Note: the PDK is modified. The flow below ran on IHP SG13G2 with a modified .lib file, in which the cells' delays, pin capacitances and power were randomly rescaled. The results are therefore not those of the original IHP SG13G2. The other PDK files (.lef, .gds, wire RC) are unchanged.

--- src/rtl/serial_add_ctrl_if.sv ---
// Operand and result handshake bundle for the bit-serial adder sequencer.
`timescale 1ns/1ps

interface serial_add_ctrl_if #(
    parameter int unsigned WIDTH = 8
);
    // Operand side: producer -> adder
    logic             in_valid;
    logic             in_ready;
    logic [WIDTH-1:0] a;
    logic [WIDTH-1:0] b;
    logic             cin;

    // Result side: adder -> consumer
    logic             out_valid;
    logic             out_ready;
    logic [WIDTH-1:0] sum;
    logic             cout;

    // Status
    logic             busy;

    // Environment side: drives operands, accepts results
    modport master (
        output in_valid, a, b, cin, out_ready,
        input  in_ready, out_valid, sum, cout, busy
    );

    // Adder side
    modport slave (
        input  in_valid, a, b, cin, out_ready,
        output in_ready, out_valid, sum, cout, busy
    );
endinterface

--- src/rtl/serial_add_ctrl.sv ---
// Bit-serial adder sequencer: one full-adder cell walks LSB-first across
// WIDTH bits, with valid/ready handshakes on operand capture and result release.
`timescale 1ns/1ps

module serial_add_ctrl #(
    parameter int unsigned WIDTH = 8
) (
    input  logic                  clk,
    input  logic                  rst,
    serial_add_ctrl_if.slave      bus
);

    localparam int unsigned CNT_W = (WIDTH > 1) ? $clog2(WIDTH) : 1;
    localparam logic [CNT_W-1:0] LAST_BIT = CNT_W'(WIDTH - 1);

    typedef enum logic [1:0] {
        IDLE = 2'd0,
        RUN  = 2'd1,
        DONE = 2'd2
    } state_t;

    state_t           state;
    logic [WIDTH-1:0] a_sr;
    logic [WIDTH-1:0] b_sr;
    logic [WIDTH-1:0] sum_sr;
    logic             carry;
    logic [CNT_W-1:0] count;

    logic             in_ready_q;
    logic             out_valid_q;
    logic             busy_q;

    logic             fa_s_c;
    logic             fa_co_c;

    // The single shared full-adder cell, fed from the operand LSBs and the carry flop
    always_comb begin
        fa_s_c  = a_sr[0] ^ b_sr[0] ^ carry;
        fa_co_c = (a_sr[0] & b_sr[0]) | (a_sr[0] & carry) | (b_sr[0] & carry);
    end

    // Sequencer and datapath; handshake/status outputs are flops updated with the state
    always_ff @(posedge clk or posedge rst) begin
        if (rst) begin
            state       <= IDLE;
            a_sr        <= '0;
            b_sr        <= '0;
            sum_sr      <= '0;
            carry       <= 1'b0;
            count       <= '0;
            in_ready_q  <= 1'b1;
            out_valid_q <= 1'b0;
            busy_q      <= 1'b0;
        end else begin
            case (state)
                IDLE: begin
                    if (bus.in_valid && in_ready_q) begin
                        a_sr       <= bus.a;
                        b_sr       <= bus.b;
                        carry      <= bus.cin;
                        count      <= '0;
                        state      <= RUN;
                        in_ready_q <= 1'b0;
                        busy_q     <= 1'b1;
                    end
                end

                RUN: begin
                    sum_sr <= {fa_s_c, sum_sr[WIDTH-1:1]};
                    a_sr   <= a_sr >> 1;
                    b_sr   <= b_sr >> 1;
                    carry  <= fa_co_c;
                    // Counter stops at the last bit; it is reloaded on the next accept
                    if (count == LAST_BIT) begin
                        state       <= DONE;
                        busy_q      <= 1'b0;
                        out_valid_q <= 1'b1;
                    end else begin
                        count <= count + CNT_W'(1);
                    end
                end

                DONE: begin
                    // Only the result handshake leaves DONE; sum and carry hold meanwhile
                    if (bus.out_ready) begin
                        state       <= IDLE;
                        out_valid_q <= 1'b0;
                        in_ready_q  <= 1'b1;
                    end
                end

                default: begin
                    state       <= IDLE;
                    in_ready_q  <= 1'b1;
                    out_valid_q <= 1'b0;
                    busy_q      <= 1'b0;
                end
            endcase
        end
    end

    assign bus.in_ready  = in_ready_q;
    assign bus.out_valid = out_valid_q;
    assign bus.busy      = busy_q;
    assign bus.sum       = sum_sr;
    assign bus.cout      = carry;

endmodule

--- src/flat_wrapper.sv ---
// flat-port wrapper written by rule: the top's interface ports become plain ports
module serial_add_ctrl_flat 
#(
    parameter int unsigned WIDTH = 8
)
  (clk, rst, bus_in_valid, bus_a, bus_b, bus_cin, bus_out_ready, bus_in_ready, bus_out_valid, bus_sum, bus_cout, bus_busy);
  serial_add_ctrl_if #(.WIDTH(WIDTH)) bus_i ();
  input  logic clk;
  input  logic rst;
  input wire logic [$bits(bus_i.in_valid)-1:0] bus_in_valid;
  input wire logic [$bits(bus_i.a)-1:0] bus_a;
  input wire logic [$bits(bus_i.b)-1:0] bus_b;
  input wire logic [$bits(bus_i.cin)-1:0] bus_cin;
  input wire logic [$bits(bus_i.out_ready)-1:0] bus_out_ready;
  output wire logic [$bits(bus_i.in_ready)-1:0] bus_in_ready;
  output wire logic [$bits(bus_i.out_valid)-1:0] bus_out_valid;
  output wire logic [$bits(bus_i.sum)-1:0] bus_sum;
  output wire logic [$bits(bus_i.cout)-1:0] bus_cout;
  output wire logic [$bits(bus_i.busy)-1:0] bus_busy;
  assign bus_i.in_valid = bus_in_valid;
  assign bus_i.a = bus_a;
  assign bus_i.b = bus_b;
  assign bus_i.cin = bus_cin;
  assign bus_i.out_ready = bus_out_ready;
  assign bus_in_ready = bus_i.in_ready;
  assign bus_out_valid = bus_i.out_valid;
  assign bus_sum = bus_i.sum;
  assign bus_cout = bus_i.cout;
  assign bus_busy = bus_i.busy;
  serial_add_ctrl #(.WIDTH(WIDTH)) u_core (.clk(clk), .rst(rst), .bus(bus_i));
endmodule
--- config.mk ---
export PLATFORM = ihp-sg13g2
export DESIGN_NAME = serial_add_ctrl_flat
export DESIGN_NICKNAME = d
export VERILOG_FILES = /design/src/rtl/serial_add_ctrl_if.sv /design/src/rtl/serial_add_ctrl.sv /design/src/flat_wrapper.sv
export SDC_FILE = /design/constraint.sdc
export NUM_CORES = 1
export LEC_CHECK = 0
export BUFFER_PORTS_ARGS = -buffer_cell sg13g2_buf_2
export CORE_MARGIN = 24
export CORE_UTILIZATION = 49
export CTS_CLUSTER_SIZE = 6
export DETAILED_ROUTE_END_ITERATION = 16
export LIB_FILES = /design/modified/sg13g2_stdcell_typ_1p20V_25C.lib
export PLACE_DENSITY = 0.76
export RECOVER_POWER = 25
export SLEW_MARGIN = 10
export SYNTH_ARGS = -nofsm -noshare
export SYNTH_HDL_FRONTEND = slang
export SYNTH_SLANG_ARGS = --single-unit
--- constraint.sdc ---
create_clock -name clk -period 1.03 [get_ports clk]
set_input_delay 0.206 -clock clk [delete_from_list [all_inputs] [get_ports clk]]
set_output_delay 0.206 -clock clk [all_outputs]
set_load 0.005 [all_outputs]
--- ihp-sg13g2_excerpts/config.mk ---
# Some lines of ihp-sg13g2/config.mk
# The design's config.mk overrides what is set with ?=.
export DONT_USE_CELLS += \
sg13g2_lgcp_1 \
sg13g2_sighold \
sg13g2_slgcp_1 \
sg13g2_dfrbp_2
export CORE_MARGIN ?= 17.5
export PLACE_DENSITY ?= 0.65
export MIN_ROUTING_LAYER    ?= Metal2
export MAX_ROUTING_LAYER    ?= Metal5
--- ihp-sg13g2_excerpts/tech.lef ---
# Some lines of ihp-sg13g2/lef/sg13g2_tech.lef
LAYER Metal2
  TYPE ROUTING ;
  DIRECTION VERTICAL ;
  PITCH 0.48 ;
  WIDTH 0.20 ;
END Metal2
LAYER Metal3
  TYPE ROUTING ;
  DIRECTION HORIZONTAL ;
  PITCH 0.42 ;
  WIDTH 0.20 ;
END Metal3
LAYER Metal4
  TYPE ROUTING ;
  DIRECTION VERTICAL ;
  PITCH 0.48 ;
  WIDTH 0.20 ;
END Metal4
LAYER Metal5
  TYPE ROUTING ;
  DIRECTION HORIZONTAL ;
  PITCH 0.42 ;
  WIDTH 0.20 ;
END Metal5
# Some lines of ihp-sg13g2/lef/sg13g2_stdcell.lef
SITE CoreSite
  CLASS CORE ;
  SIZE 0.48 BY 3.78 ;
END CoreSite
--- ihp-sg13g2_excerpts/setRC.tcl ---
# Some lines of ihp-sg13g2/setRC.tcl
# kohm/um and pF/um, for estimates until the routed wires are extracted.
set_layer_rc -layer Metal2 -resistance 2.53519E-03 -capacitance 1.69121E-04
set_layer_rc -layer Metal3 -resistance 1.54329E-03 -capacitance 1.82832E-04
set_layer_rc -layer Metal4 -resistance 6.31424E-04 -capacitance 1.66454E-04
set_layer_rc -layer Metal5 -resistance 6.84051E-04 -capacitance 8.57431E-05
set_wire_rc -signal -resistance 2.07259E-03 -capacitance 1.73072E-04
set_wire_rc -clock -resistance 2.48603E-03 -capacitance 1.44812E-04
--- ihp-sg13g2_excerpts/modified/cells.lib ---
/* modified .lib (not the original values) */
/* Excerpt of the modified library that the flow read. Cells: for some kinds of gate, the type with
   the most instances after synthesis. Some cells of the worst setup path after layout are included.
   Delay tables are given for some arcs of that path, cut to the rows and columns near its slews and
   loads. Where several tables fit an arc's edges, the slowest sets its delay; tables that set no
   delay on this path are left out. The other tables are samples, cut to their first index points.
   Everything else is left out. */
/* /design/modified/sg13g2_stdcell_typ_1p20V_25C.lib (modified) */
library (sg13g2_stdcell_typ_1p20V_25C) {
  delay_model : table_lookup;
  capacitive_load_unit (1,pf);
  leakage_power_unit : "1pW";
  time_unit : "1ns";
  voltage_unit : "1V";
  nom_voltage : 1.2;
  power_lut_template (POWER_7x7ds1) {
    variable_1 : input_transition_time;
    variable_2 : total_output_net_capacitance;
  }
  lu_table_template (TIMING_DELAY_7x7ds1) {
    variable_1 : input_net_transition;
    variable_2 : total_output_net_capacitance;
  }
  power_lut_template (passive_POWER_7x1ds1) {
    variable_1 : input_transition_time;
  }
  cell (sg13g2_a21oi_1) {
    area : 9.072;
    cell_leakage_power : 65.2519;
    pin (Y) {
      direction : "output";
      function : "!((A1*A2)+B1)";
      max_capacitance : 0.3;
      timing () {
        related_pin : "A2";
        timing_sense : negative_unate;
        timing_type : combinational;
        cell_fall (TIMING_DELAY_7x7ds1) {
          index_1 ("0.0186, 0.0966, 0.174");
          index_2 ("0.001, 0.0234");
          values ( \
            "0.04635, 0.146538", \
            "0.0768767, 0.186118", \
            "0.0969433, 0.220398" \
          );
        }
      }
    }
    pin (A1) {
      direction : "input";
      capacitance : 0.00298378;
    }
    pin (A2) {
      direction : "input";
      capacitance : 0.003019;
    }
    pin (B1) {
      direction : "input";
      capacitance : 0.00284951;
    }
  }
  cell (sg13g2_buf_8) {
    area : 23.5872;
    cell_leakage_power : 360.199;
    pin (X) {
      direction : "output";
      function : "A";
      max_capacitance : 2.4;
      timing () {
        related_pin : "A";
        timing_sense : positive_unate;
        timing_type : combinational;
        cell_fall (TIMING_DELAY_7x7ds1) {
          index_1 ("0.0186, 0.0966, 0.174");
          index_2 ("0.001, 0.1872");
          values ( \
            "0.064932, 0.132442", \
            "0.103204, 0.17196", \
            "0.128685, 0.19967" \
          );
        }
      }
    }
    pin (A) {
      direction : "input";
      capacitance : 0.0071096;
    }
  }
  cell (sg13g2_dfrbpq_1) {
    area : 48.9888;
    cell_leakage_power : 285.889;
    pin (Q) {
      direction : "output";
      function : "IQ";
      max_capacitance : 0.3;
    }
    pin (CLK) {
      direction : "input";
      capacitance : 0.00188338;
      internal_power () {
        rise_power (passive_POWER_7x1ds1) {
          index_1 ("0.0186, 0.0966");
          values ( \
            "0.0101631, 0.00980766" \
          );
        }
      }
    }
    pin (D) {
      direction : "input";
      capacitance : 0.000965342;
    }
    pin (RESET_B) {
      direction : "input";
      capacitance : 0.00345893;
    }
    ff (IQ,IQN) {
      clear : "RESET_B'";
      clocked_on : "CLK";
      next_state : "D";
    }
  }
  cell (sg13g2_dfrbpq_2) {
    area : 50.8032;
    pin (Q) {
      direction : "output";
      function : "IQ";
      max_capacitance : 0.6;
      timing () {
        related_pin : "CLK";
        timing_sense : non_unate;
        timing_type : rising_edge;
        cell_fall (TIMING_DELAY_7x7ds1) {
          index_1 ("0.0186, 0.0966");
          index_2 ("0.001, 0.0468, 0.078");
          values ( \
            "0.23685, 0.32542, 0.375204", \
            "0.29021, 0.378677, 0.428515" \
          );
        }
      }
    }
    pin (CLK) {
      direction : "input";
      capacitance : 0.00188976;
    }
    pin (D) {
      direction : "input";
      capacitance : 0.00096783;
    }
    pin (RESET_B) {
      direction : "input";
      capacitance : 0.00348889;
    }
    ff (IQ,IQN) {
      clear : "RESET_B'";
      clocked_on : "CLK";
      next_state : "D";
    }
  }
  cell (sg13g2_inv_1) {
    area : 5.4432;
    cell_leakage_power : 55.4428;
    pin (Y) {
      direction : "output";
      function : "!(A)";
      max_capacitance : 0.3;
      timing () {
        related_pin : "A";
        timing_sense : negative_unate;
        timing_type : combinational;
        cell_rise (TIMING_DELAY_7x7ds1) {
          index_1 ("0.0186, 0.0966");
          index_2 ("0.001, 0.0234");
          values ( \
            "0.0252946, 0.104423", \
            "0.0489951, 0.156676" \
          );
        }
      }
    }
    pin (A) {
      direction : "input";
      capacitance : 0.00283878;
    }
  }
  cell (sg13g2_mux2_1) {
    area : 18.144;
    cell_leakage_power : 140.413;
    pin (X) {
      direction : "output";
      function : "(!S*A0)+(S*A1)";
      max_capacitance : 0.3;
      timing () {
        related_pin : "A0";
        timing_sense : positive_unate;
        timing_type : combinational;
        cell_rise (TIMING_DELAY_7x7ds1) {
          index_1 ("0.0186, 0.0966");
          index_2 ("0.001, 0.0234, 0.039");
          values ( \
            "0.068431, 0.1296, 0.168049", \
            "0.0991918, 0.160649, 0.199182" \
          );
        }
      }
      internal_power () {
        related_pin : "S";
        rise_power (POWER_7x7ds1) {
          index_1 ("0.0186, 0.0966, 0.174");
          index_2 ("0.001, 0.0234, 0.039");
          values ( \
            "0.00517376, 0.0053907, 0.00540638", \
            "0.0051217, 0.00532764, 0.00536092", \
            "0.00510391, 0.0052695, 0.00530461" \
          );
        }
      }
    }
    pin (A0) {
      direction : "input";
      capacitance : 0.00275274;
    }
    pin (A1) {
      direction : "input";
      capacitance : 0.00285576;
    }
    pin (S) {
      direction : "input";
      capacitance : 0.00499981;
    }
  }
  cell (sg13g2_nand2_1) {
    area : 7.2576;
    cell_leakage_power : 43.8726;
    pin (Y) {
      direction : "output";
      function : "!(A*B)";
      max_capacitance : 0.3;
    }
    pin (A) {
      direction : "input";
      capacitance : 0.00204901;
    }
    pin (B) {
      direction : "input";
      capacitance : 0.00211447;
    }
  }
  cell (sg13g2_nand2b_1) {
    area : 9.072;
    pin (Y) {
      direction : "output";
      function : "!(!A_N*B)";
      max_capacitance : 0.3;
      timing () {
        related_pin : "A_N";
        timing_sense : positive_unate;
        timing_type : combinational;
        cell_fall (TIMING_DELAY_7x7ds1) {
          index_1 ("0.0186, 0.0966, 0.174");
          index_2 ("0.001, 0.0234");
          values ( \
            "0.0870839, 0.220574", \
            "0.131853, 0.266167", \
            "0.159628, 0.294355" \
          );
        }
      }
    }
    pin (A_N) {
      direction : "input";
      capacitance : 0.00159195;
    }
    pin (B) {
      direction : "input";
      capacitance : 0.00214801;
    }
  }
  cell (sg13g2_nor2_1) {
    area : 7.2576;
    cell_leakage_power : 77.1189;
    pin (Y) {
      direction : "output";
      function : "!(A+B)";
      max_capacitance : 0.3;
      timing () {
        related_pin : "A";
        timing_sense : negative_unate;
        timing_type : combinational;
        cell_rise (TIMING_DELAY_7x7ds1) {
          index_1 ("0.0186, 0.0966, 0.174");
          index_2 ("0.001, 0.0234, 0.039");
          values ( \
            "0.0343973, 0.141792, 0.215411", \
            "0.0538007, 0.167313, 0.241179", \
            "0.0643438, 0.189581, 0.264389" \
          );
        }
      }
    }
    pin (A) {
      direction : "input";
      capacitance : 0.00270621;
    }
    pin (B) {
      direction : "input";
      capacitance : 0.00259796;
    }
  }
  cell (sg13g2_o21ai_1) {
    area : 9.072;
    cell_leakage_power : 125.374;
    pin (Y) {
      direction : "output";
      function : "!((A1+A2)*B1)";
      max_capacitance : 0.3;
      timing () {
        related_pin : "B1";
        timing_sense : negative_unate;
        timing_type : combinational;
        when : "(!A1 * A2)";
        cell_rise (TIMING_DELAY_7x7ds1) {
          index_1 ("0.0186, 0.0966");
          index_2 ("0.001, 0.0234");
          values ( \
            "0.0217554, 0.0862063", \
            "0.0414934, 0.122222" \
          );
        }
      }
      internal_power () {
        related_pin : "B1";
        rise_power (POWER_7x7ds1) {
          index_1 ("0.0186, 0.0966");
          index_2 ("0.001, 0.0234, 0.039");
          values ( \
            "0.0012946, 0.00168719, 0.00168136", \
            "0.00117737, 0.00150676, 0.00153655" \
          );
        }
      }
    }
    pin (A1) {
      direction : "input";
      capacitance : 0.00229265;
    }
    pin (A2) {
      direction : "input";
      capacitance : 0.00227161;
    }
    pin (B1) {
      direction : "input";
      capacitance : 0.00218255;
    }
  }
  cell (sg13g2_or3_1) {
    area : 12.7008;
    cell_leakage_power : 75.5923;
    pin (X) {
      direction : "output";
      function : "(A+B+C)";
      max_capacitance : 0.3;
      timing () {
        related_pin : "A";
        timing_sense : positive_unate;
        timing_type : combinational;
        cell_fall (TIMING_DELAY_7x7ds1) {
          index_1 ("0.0186, 0.0966, 0.174");
          index_2 ("0.001, 0.0234");
          values ( \
            "0.117009, 0.18296", \
            "0.140776, 0.206863", \
            "0.157368, 0.224496" \
          );
        }
      }
    }
    pin (A) {
      direction : "input";
      capacitance : 0.00223104;
    }
    pin (B) {
      direction : "input";
      capacitance : 0.00217376;
    }
    pin (C) {
      direction : "input";
      capacitance : 0.00206665;
    }
  }
  cell (sg13g2_xnor2_1) {
    area : 14.5152;
    cell_leakage_power : 111.017;
    pin (Y) {
      direction : "output";
      function : "!(A^B)";
      max_capacitance : 0.3;
      timing () {
        related_pin : "A";
        timing_sense : non_unate;
        timing_type : combinational;
        cell_rise (TIMING_DELAY_7x7ds1) {
          index_1 ("0.0186, 0.0966, 0.174");
          index_2 ("0.001, 0.0234");
          values ( \
            "0.041885, 0.14354", \
            "0.0630921, 0.168309", \
            "0.0762663, 0.189703" \
          );
        }
      }
    }
    pin (A) {
      direction : "input";
      capacitance : 0.00517205;
    }
    pin (B) {
      direction : "input";
      capacitance : 0.00468125;
    }
  }
}
The following results are with the modified .lib, not the original.
==> Use of the excerpt's cells after synthesis <==
{ "synth_cell_usage": {"columns": ["cell_type", "n", "total_area_um2"], "rows": [
  ["dfrbpq_1", 33, 1616.6],
  ["mux2_1", 33, 598.8],
  ["o21ai_1", 13, 117.9],
  ["nand2_1", 8, 58.1],
  ["inv_1", 7, 38.1],
  ["nor2_1", 5, 36.3],
  ["buf_8", 3, 70.8],
  ["a21oi_1", 3, 27.2],
  ["nand2b_1", 2, 18.1],
  ["xnor2_1", 1, 14.5],
  ["or3_1", 1, 12.7],
  ["other types (13)", 17, 261.2],
  ["total", 126, 2870.3]
]} }

==> Worst setup path after layout, arc by arc <==
Extracted parasitics: loads include the wires, and delays are computed at the effective capacitance, not at the whole load.
{ "layout_path_start": {"path_kind": "register -> register", "launch_clk_at_ns": 0.2144} }
{ "layout_path_arcs": {"columns": ["cell_type", "pins", "edges", "input_wire_delay_ns", "input_transition_ns", "load_cap_pF", "arc_delay_ns", "out_arrival_ns"], "rows": [
  ["dfrbpq_2", "CLK->Q", "rise->fall", 0.0000, 0.0344, 0.0136, 0.2720, 0.4863],
  ["buf_8", "A->X", "fall->fall", 0.0002, 0.0483, 0.0077, 0.0819, 0.5684],
  ["nand2b_1", "A_N->Y", "fall->fall", 0.0001, 0.0202, 0.0092, 0.1369, 0.7054],
  ["buf_1", "A->X", "fall->fall", 0.0000, 0.0909, 0.0058, 0.0982, 0.8036],
  ["or3_1", "A->X", "fall->fall", 0.0000, 0.0304, 0.0120, 0.1528, 0.9564],
  ["o21ai_1", "B1->Y", "fall->rise", 0.0001, 0.0530, 0.0051, 0.0434, 1.0000],
  ["a21oi_1", "A2->Y", "rise->fall", 0.0000, 0.0735, 0.0014, 0.0700, 1.0699]
]} }
{ "layout_capture": {"arrival_ns": 1.0700, "required_time_ns": 1.0808, "setup_slack_ns": 0.0108} }

The following results are with the modified .lib, not the original.
==> summary.txt <==
Routing
  – Drt first pass iters: 4
  – Vias post-DR: 1049
  – DRC Markers: 0
  – Wire per inst: 25.64 um
  – Initial drt markers: 113
  – Vias per std cell: 5.580
  – Detailed Route WL: 4.820 mm
  – Post-DRT Antenna Nets: 0

Placement
  – Dpl ws: -0.04812 ns
  – Routability congestion estimate: 0.4757
  – Placement Cell Area: 3119 sq um
  – Post-DP HPWL: 3.708 mm
  – PortBufs: 32

Worst setup path
  – Worst setup EP type: flop
  – Worst path bufs/invs: 2
  – CP max FO: 4
  – WP data required: 1.08 ns
  – Critical Path Start Type: flop
  – WP data arrival: 1.07 ns
  – Critical path, cell by cell: buf_8 > nand2b_1 > buf_1 > or3_1 > o21ai_1 > a21oi_1
  – Crit path max-delay family: simple AND/OR/NAND/NOR gates
  – Crit-path max cell delay: 0.27 ns
  – FF-to-FF setup slack: 0.01 ns
  – CP max stage cell: dfrbpq_2
  – WS Path Type: flop to flop

STA
  – Slew @ Worst Pin: 0.1879 ns
  – Final Hold Vio Count: 0
  – Max-fanout violation count: 0
  – Part of the cycle the worst path needs: 98.95%
  – RSZ-0062 raised after global routing: yes
  – Slew Viols, Final: 0
  – Final Worst Setup Slack: 0.01082 ns
  – FMAX: 981.2 MHz
  – Final setup viols: 0
  – Max transition margin: 92.51%
  – Fin crit period: 1.019 ns
  – Clock skew: 0.003498 ns

Synthesis
  – Syn nets: 147
  – XOR/XNOR share of the synthesized area: 1.011%
  – Yosys top cell area share: 56.32%
  – Seq cells post-synth: 33
  – Yosys top cell by area: dfrbpq_1
  – Synth warnings: 1
  – Distinct cell type count after synthesis: 24
  – Largest cells by area after synthesis: dfrbpq_1, mux2_1, o21ai_1, buf_16, buf_8
  – Cell Area, Synth: 2870 sq um
  – Largest family of logic cells by synthesized area: multiplexers
  – Syn Area/Cell: 22.78 sq um
  – Gate Count Post-Synth: 126
  – Simple-gate share of the synthesized area: 7.206%
  – Sequential fraction of the synthesis area: 56.32%
  – Complex-gate fraction of the synthesized area: 6.826%
  – Mux contribution to synthesized area: 20.86%

GRT
  – Total GRT Usage: 4.600%
  – Initial antenna violation count: 0
  – Gr busiest metal: Metal2
  – Metal3 GRT Util: 6.632%
  – Metal4 usage: 0%
  – Metal2 GRT Util: 12.46%
  – First-pass GRT wire length: 7.495 mm
  – GR Overflow Total: 0
  – Largest net degree at the start of global routing: 9
  – Vias in the first global route: 1111

Floorplan
  – Core region area: 5481 sq um
  – Taps Inserted: 0
  – Die Span X: 124.5 um
  – Die footprint: 15510 sq um
  – Row count: 19
  – Die Y: 124.5 um
  – Io pins: 33
  – Initial Util: 52.37%

Clocking
  – Clock Latency Late Sink: 0.22 ns
  – H-tree Lvls: 3
  – Clock sink total: 33
  – Cts bufs inserted: 9
  – CTS Hold Bufs: 0
  – Clock Path Buffers: 2
  – Clock root cell: buf_4
  – Clock-pin slew on the worst setup and hold paths: 0.04 ns
  – CTS tree: built

Power
  – P per Cell Area: 1171 nW/um^2
  – Maximum vdd ir drop: 6499 uV
  – Final Total Pwr: 4.001 mW
  – P_leak: 90.31 nW

Job
  – Max-cap violations: 0

Finish
  – Ratio of cells with drive above 1 in the final layout: 29.79%
  – Design area: 3417 sq um
  – Fin nets: 204
  – Final design utilization: 62.33%
  – Number of antenna diodes: 0
  – P&R area growth vs syn: 19.03%

Min path
  – Worst hold-check path type: input pin to flop

Run status
  – Status: completed
Yosys cell counts (all sizes together):
library cell	number
nor2b	1
mux2	33
xnor2	1
xor2	1
nand4	1
nand2	8
buf	7
nor3	1
o21ai	13
a221oi	1
inv	7
dfrbpq	33
a22oi	1
a21oi	3
nor2	6
a21o	2
nand2b	3
nand3	3
or3	1
cell type report:
class	instances	area [sq um]
fill	273	2065
clock buffer	16	181.4
sequential	33	1622
inverter	7	38.10
timing repair buffer	53	537.1
multi-input combinational	79	1038
registers in the layout (all words and copies together) (netlist names), 2 cells and up:
name / count
u_core.state: 2
u_core.a_sr: 8
u_core.bus.sum: 8
u_core.b_sr: 8
u_core.count: 3
worst paths after layout:
path | startpoint | endpoint | cells past startpoint
hold / removal | bus_a[7] | u_core.a_sr[7]$_DFFE_PP0P_ | 3
max in group asynchronous | rst | u_core.bus.busy$_DFFE_PP0P_ | 3
setup reg to reg | u_core.state[1]$_DFFE_PP0P_ | u_core.count[1]$_DFFE_PP0P_ | 6
min in group asynchronous | rst | u_core.a_sr[7]$_DFFE_PP0P_ | 2
hold reg to reg | u_core.state[0]$_DFFE_PP0P_ | u_core.bus.busy$_DFFE_PP0P_ | 1
setup / recovery | u_core.state[1]$_DFFE_PP0P_ | u_core.count[1]$_DFFE_PP0P_ | 6
power by group:
part           switching [mW]  internal, mW
Combinational           0.485         0.510
Sequential              0.211          2.32
Clock                   0.250         0.225
worst reg2reg max path, delay by kind of cell (launching register included):
kind | cells | stage delay (ns)
buf+inv | 2 | 0.18
compound gates | 2 | 0.11
flops | 1 | 0.27
simple gates | 2 | 0.29
cell usage in the layout, fill, tap and decap left out, drive strengths merged, types with 2 or more instances in the layout:
master / netlist / final
buf: 7 / 69
mux2: 33 / 33
dfrbpq: 33 / 33
o21ai: 13 / 13
nand2: 8 / 8
inv: 7 / 7
nor2: 6 / 6
a21oi: 3 / 3
nand3: 3 / 3
nand2b: 3 / 3
a21o: 2 / 2
kinds of logic after synthesis:
logic type,count (synthesis)
AOI/OAI and AO/OA,20
buffers and inverters,14
xor gates and xnor gates,2
muxes,33
and+or+nand+nor,24
DFF,33
per-stage QoR:
stage	std cells	TNS, ns	hold WS, ns
2_1_floorplan	126	0	0.3142
3_3_place_gp	169	-0.05455	0.3657
3_5_place_dp	169	-0.09010	0.3787
4_1_cts	185	0	0.1428
5_1_grt	188	-0.5015	0.1341
6_report	188	0	0.1560
metal layers:
layer	vias up	wire, um	part of all wire, %
Metal1	584	-	-
Metal2	454	2800	58
Metal3	11	1955	41
Metal4	0	64	1.3
Metal5	-	0	0
what timing repair did:
item                                    CTS  global route
gates resized for setup                   5            11
setup buffers                             0             3
endpoints found under the setup margin    7            27
pin swaps                                 0             4
Note: power is estimated with default switching activity, not from simulation.
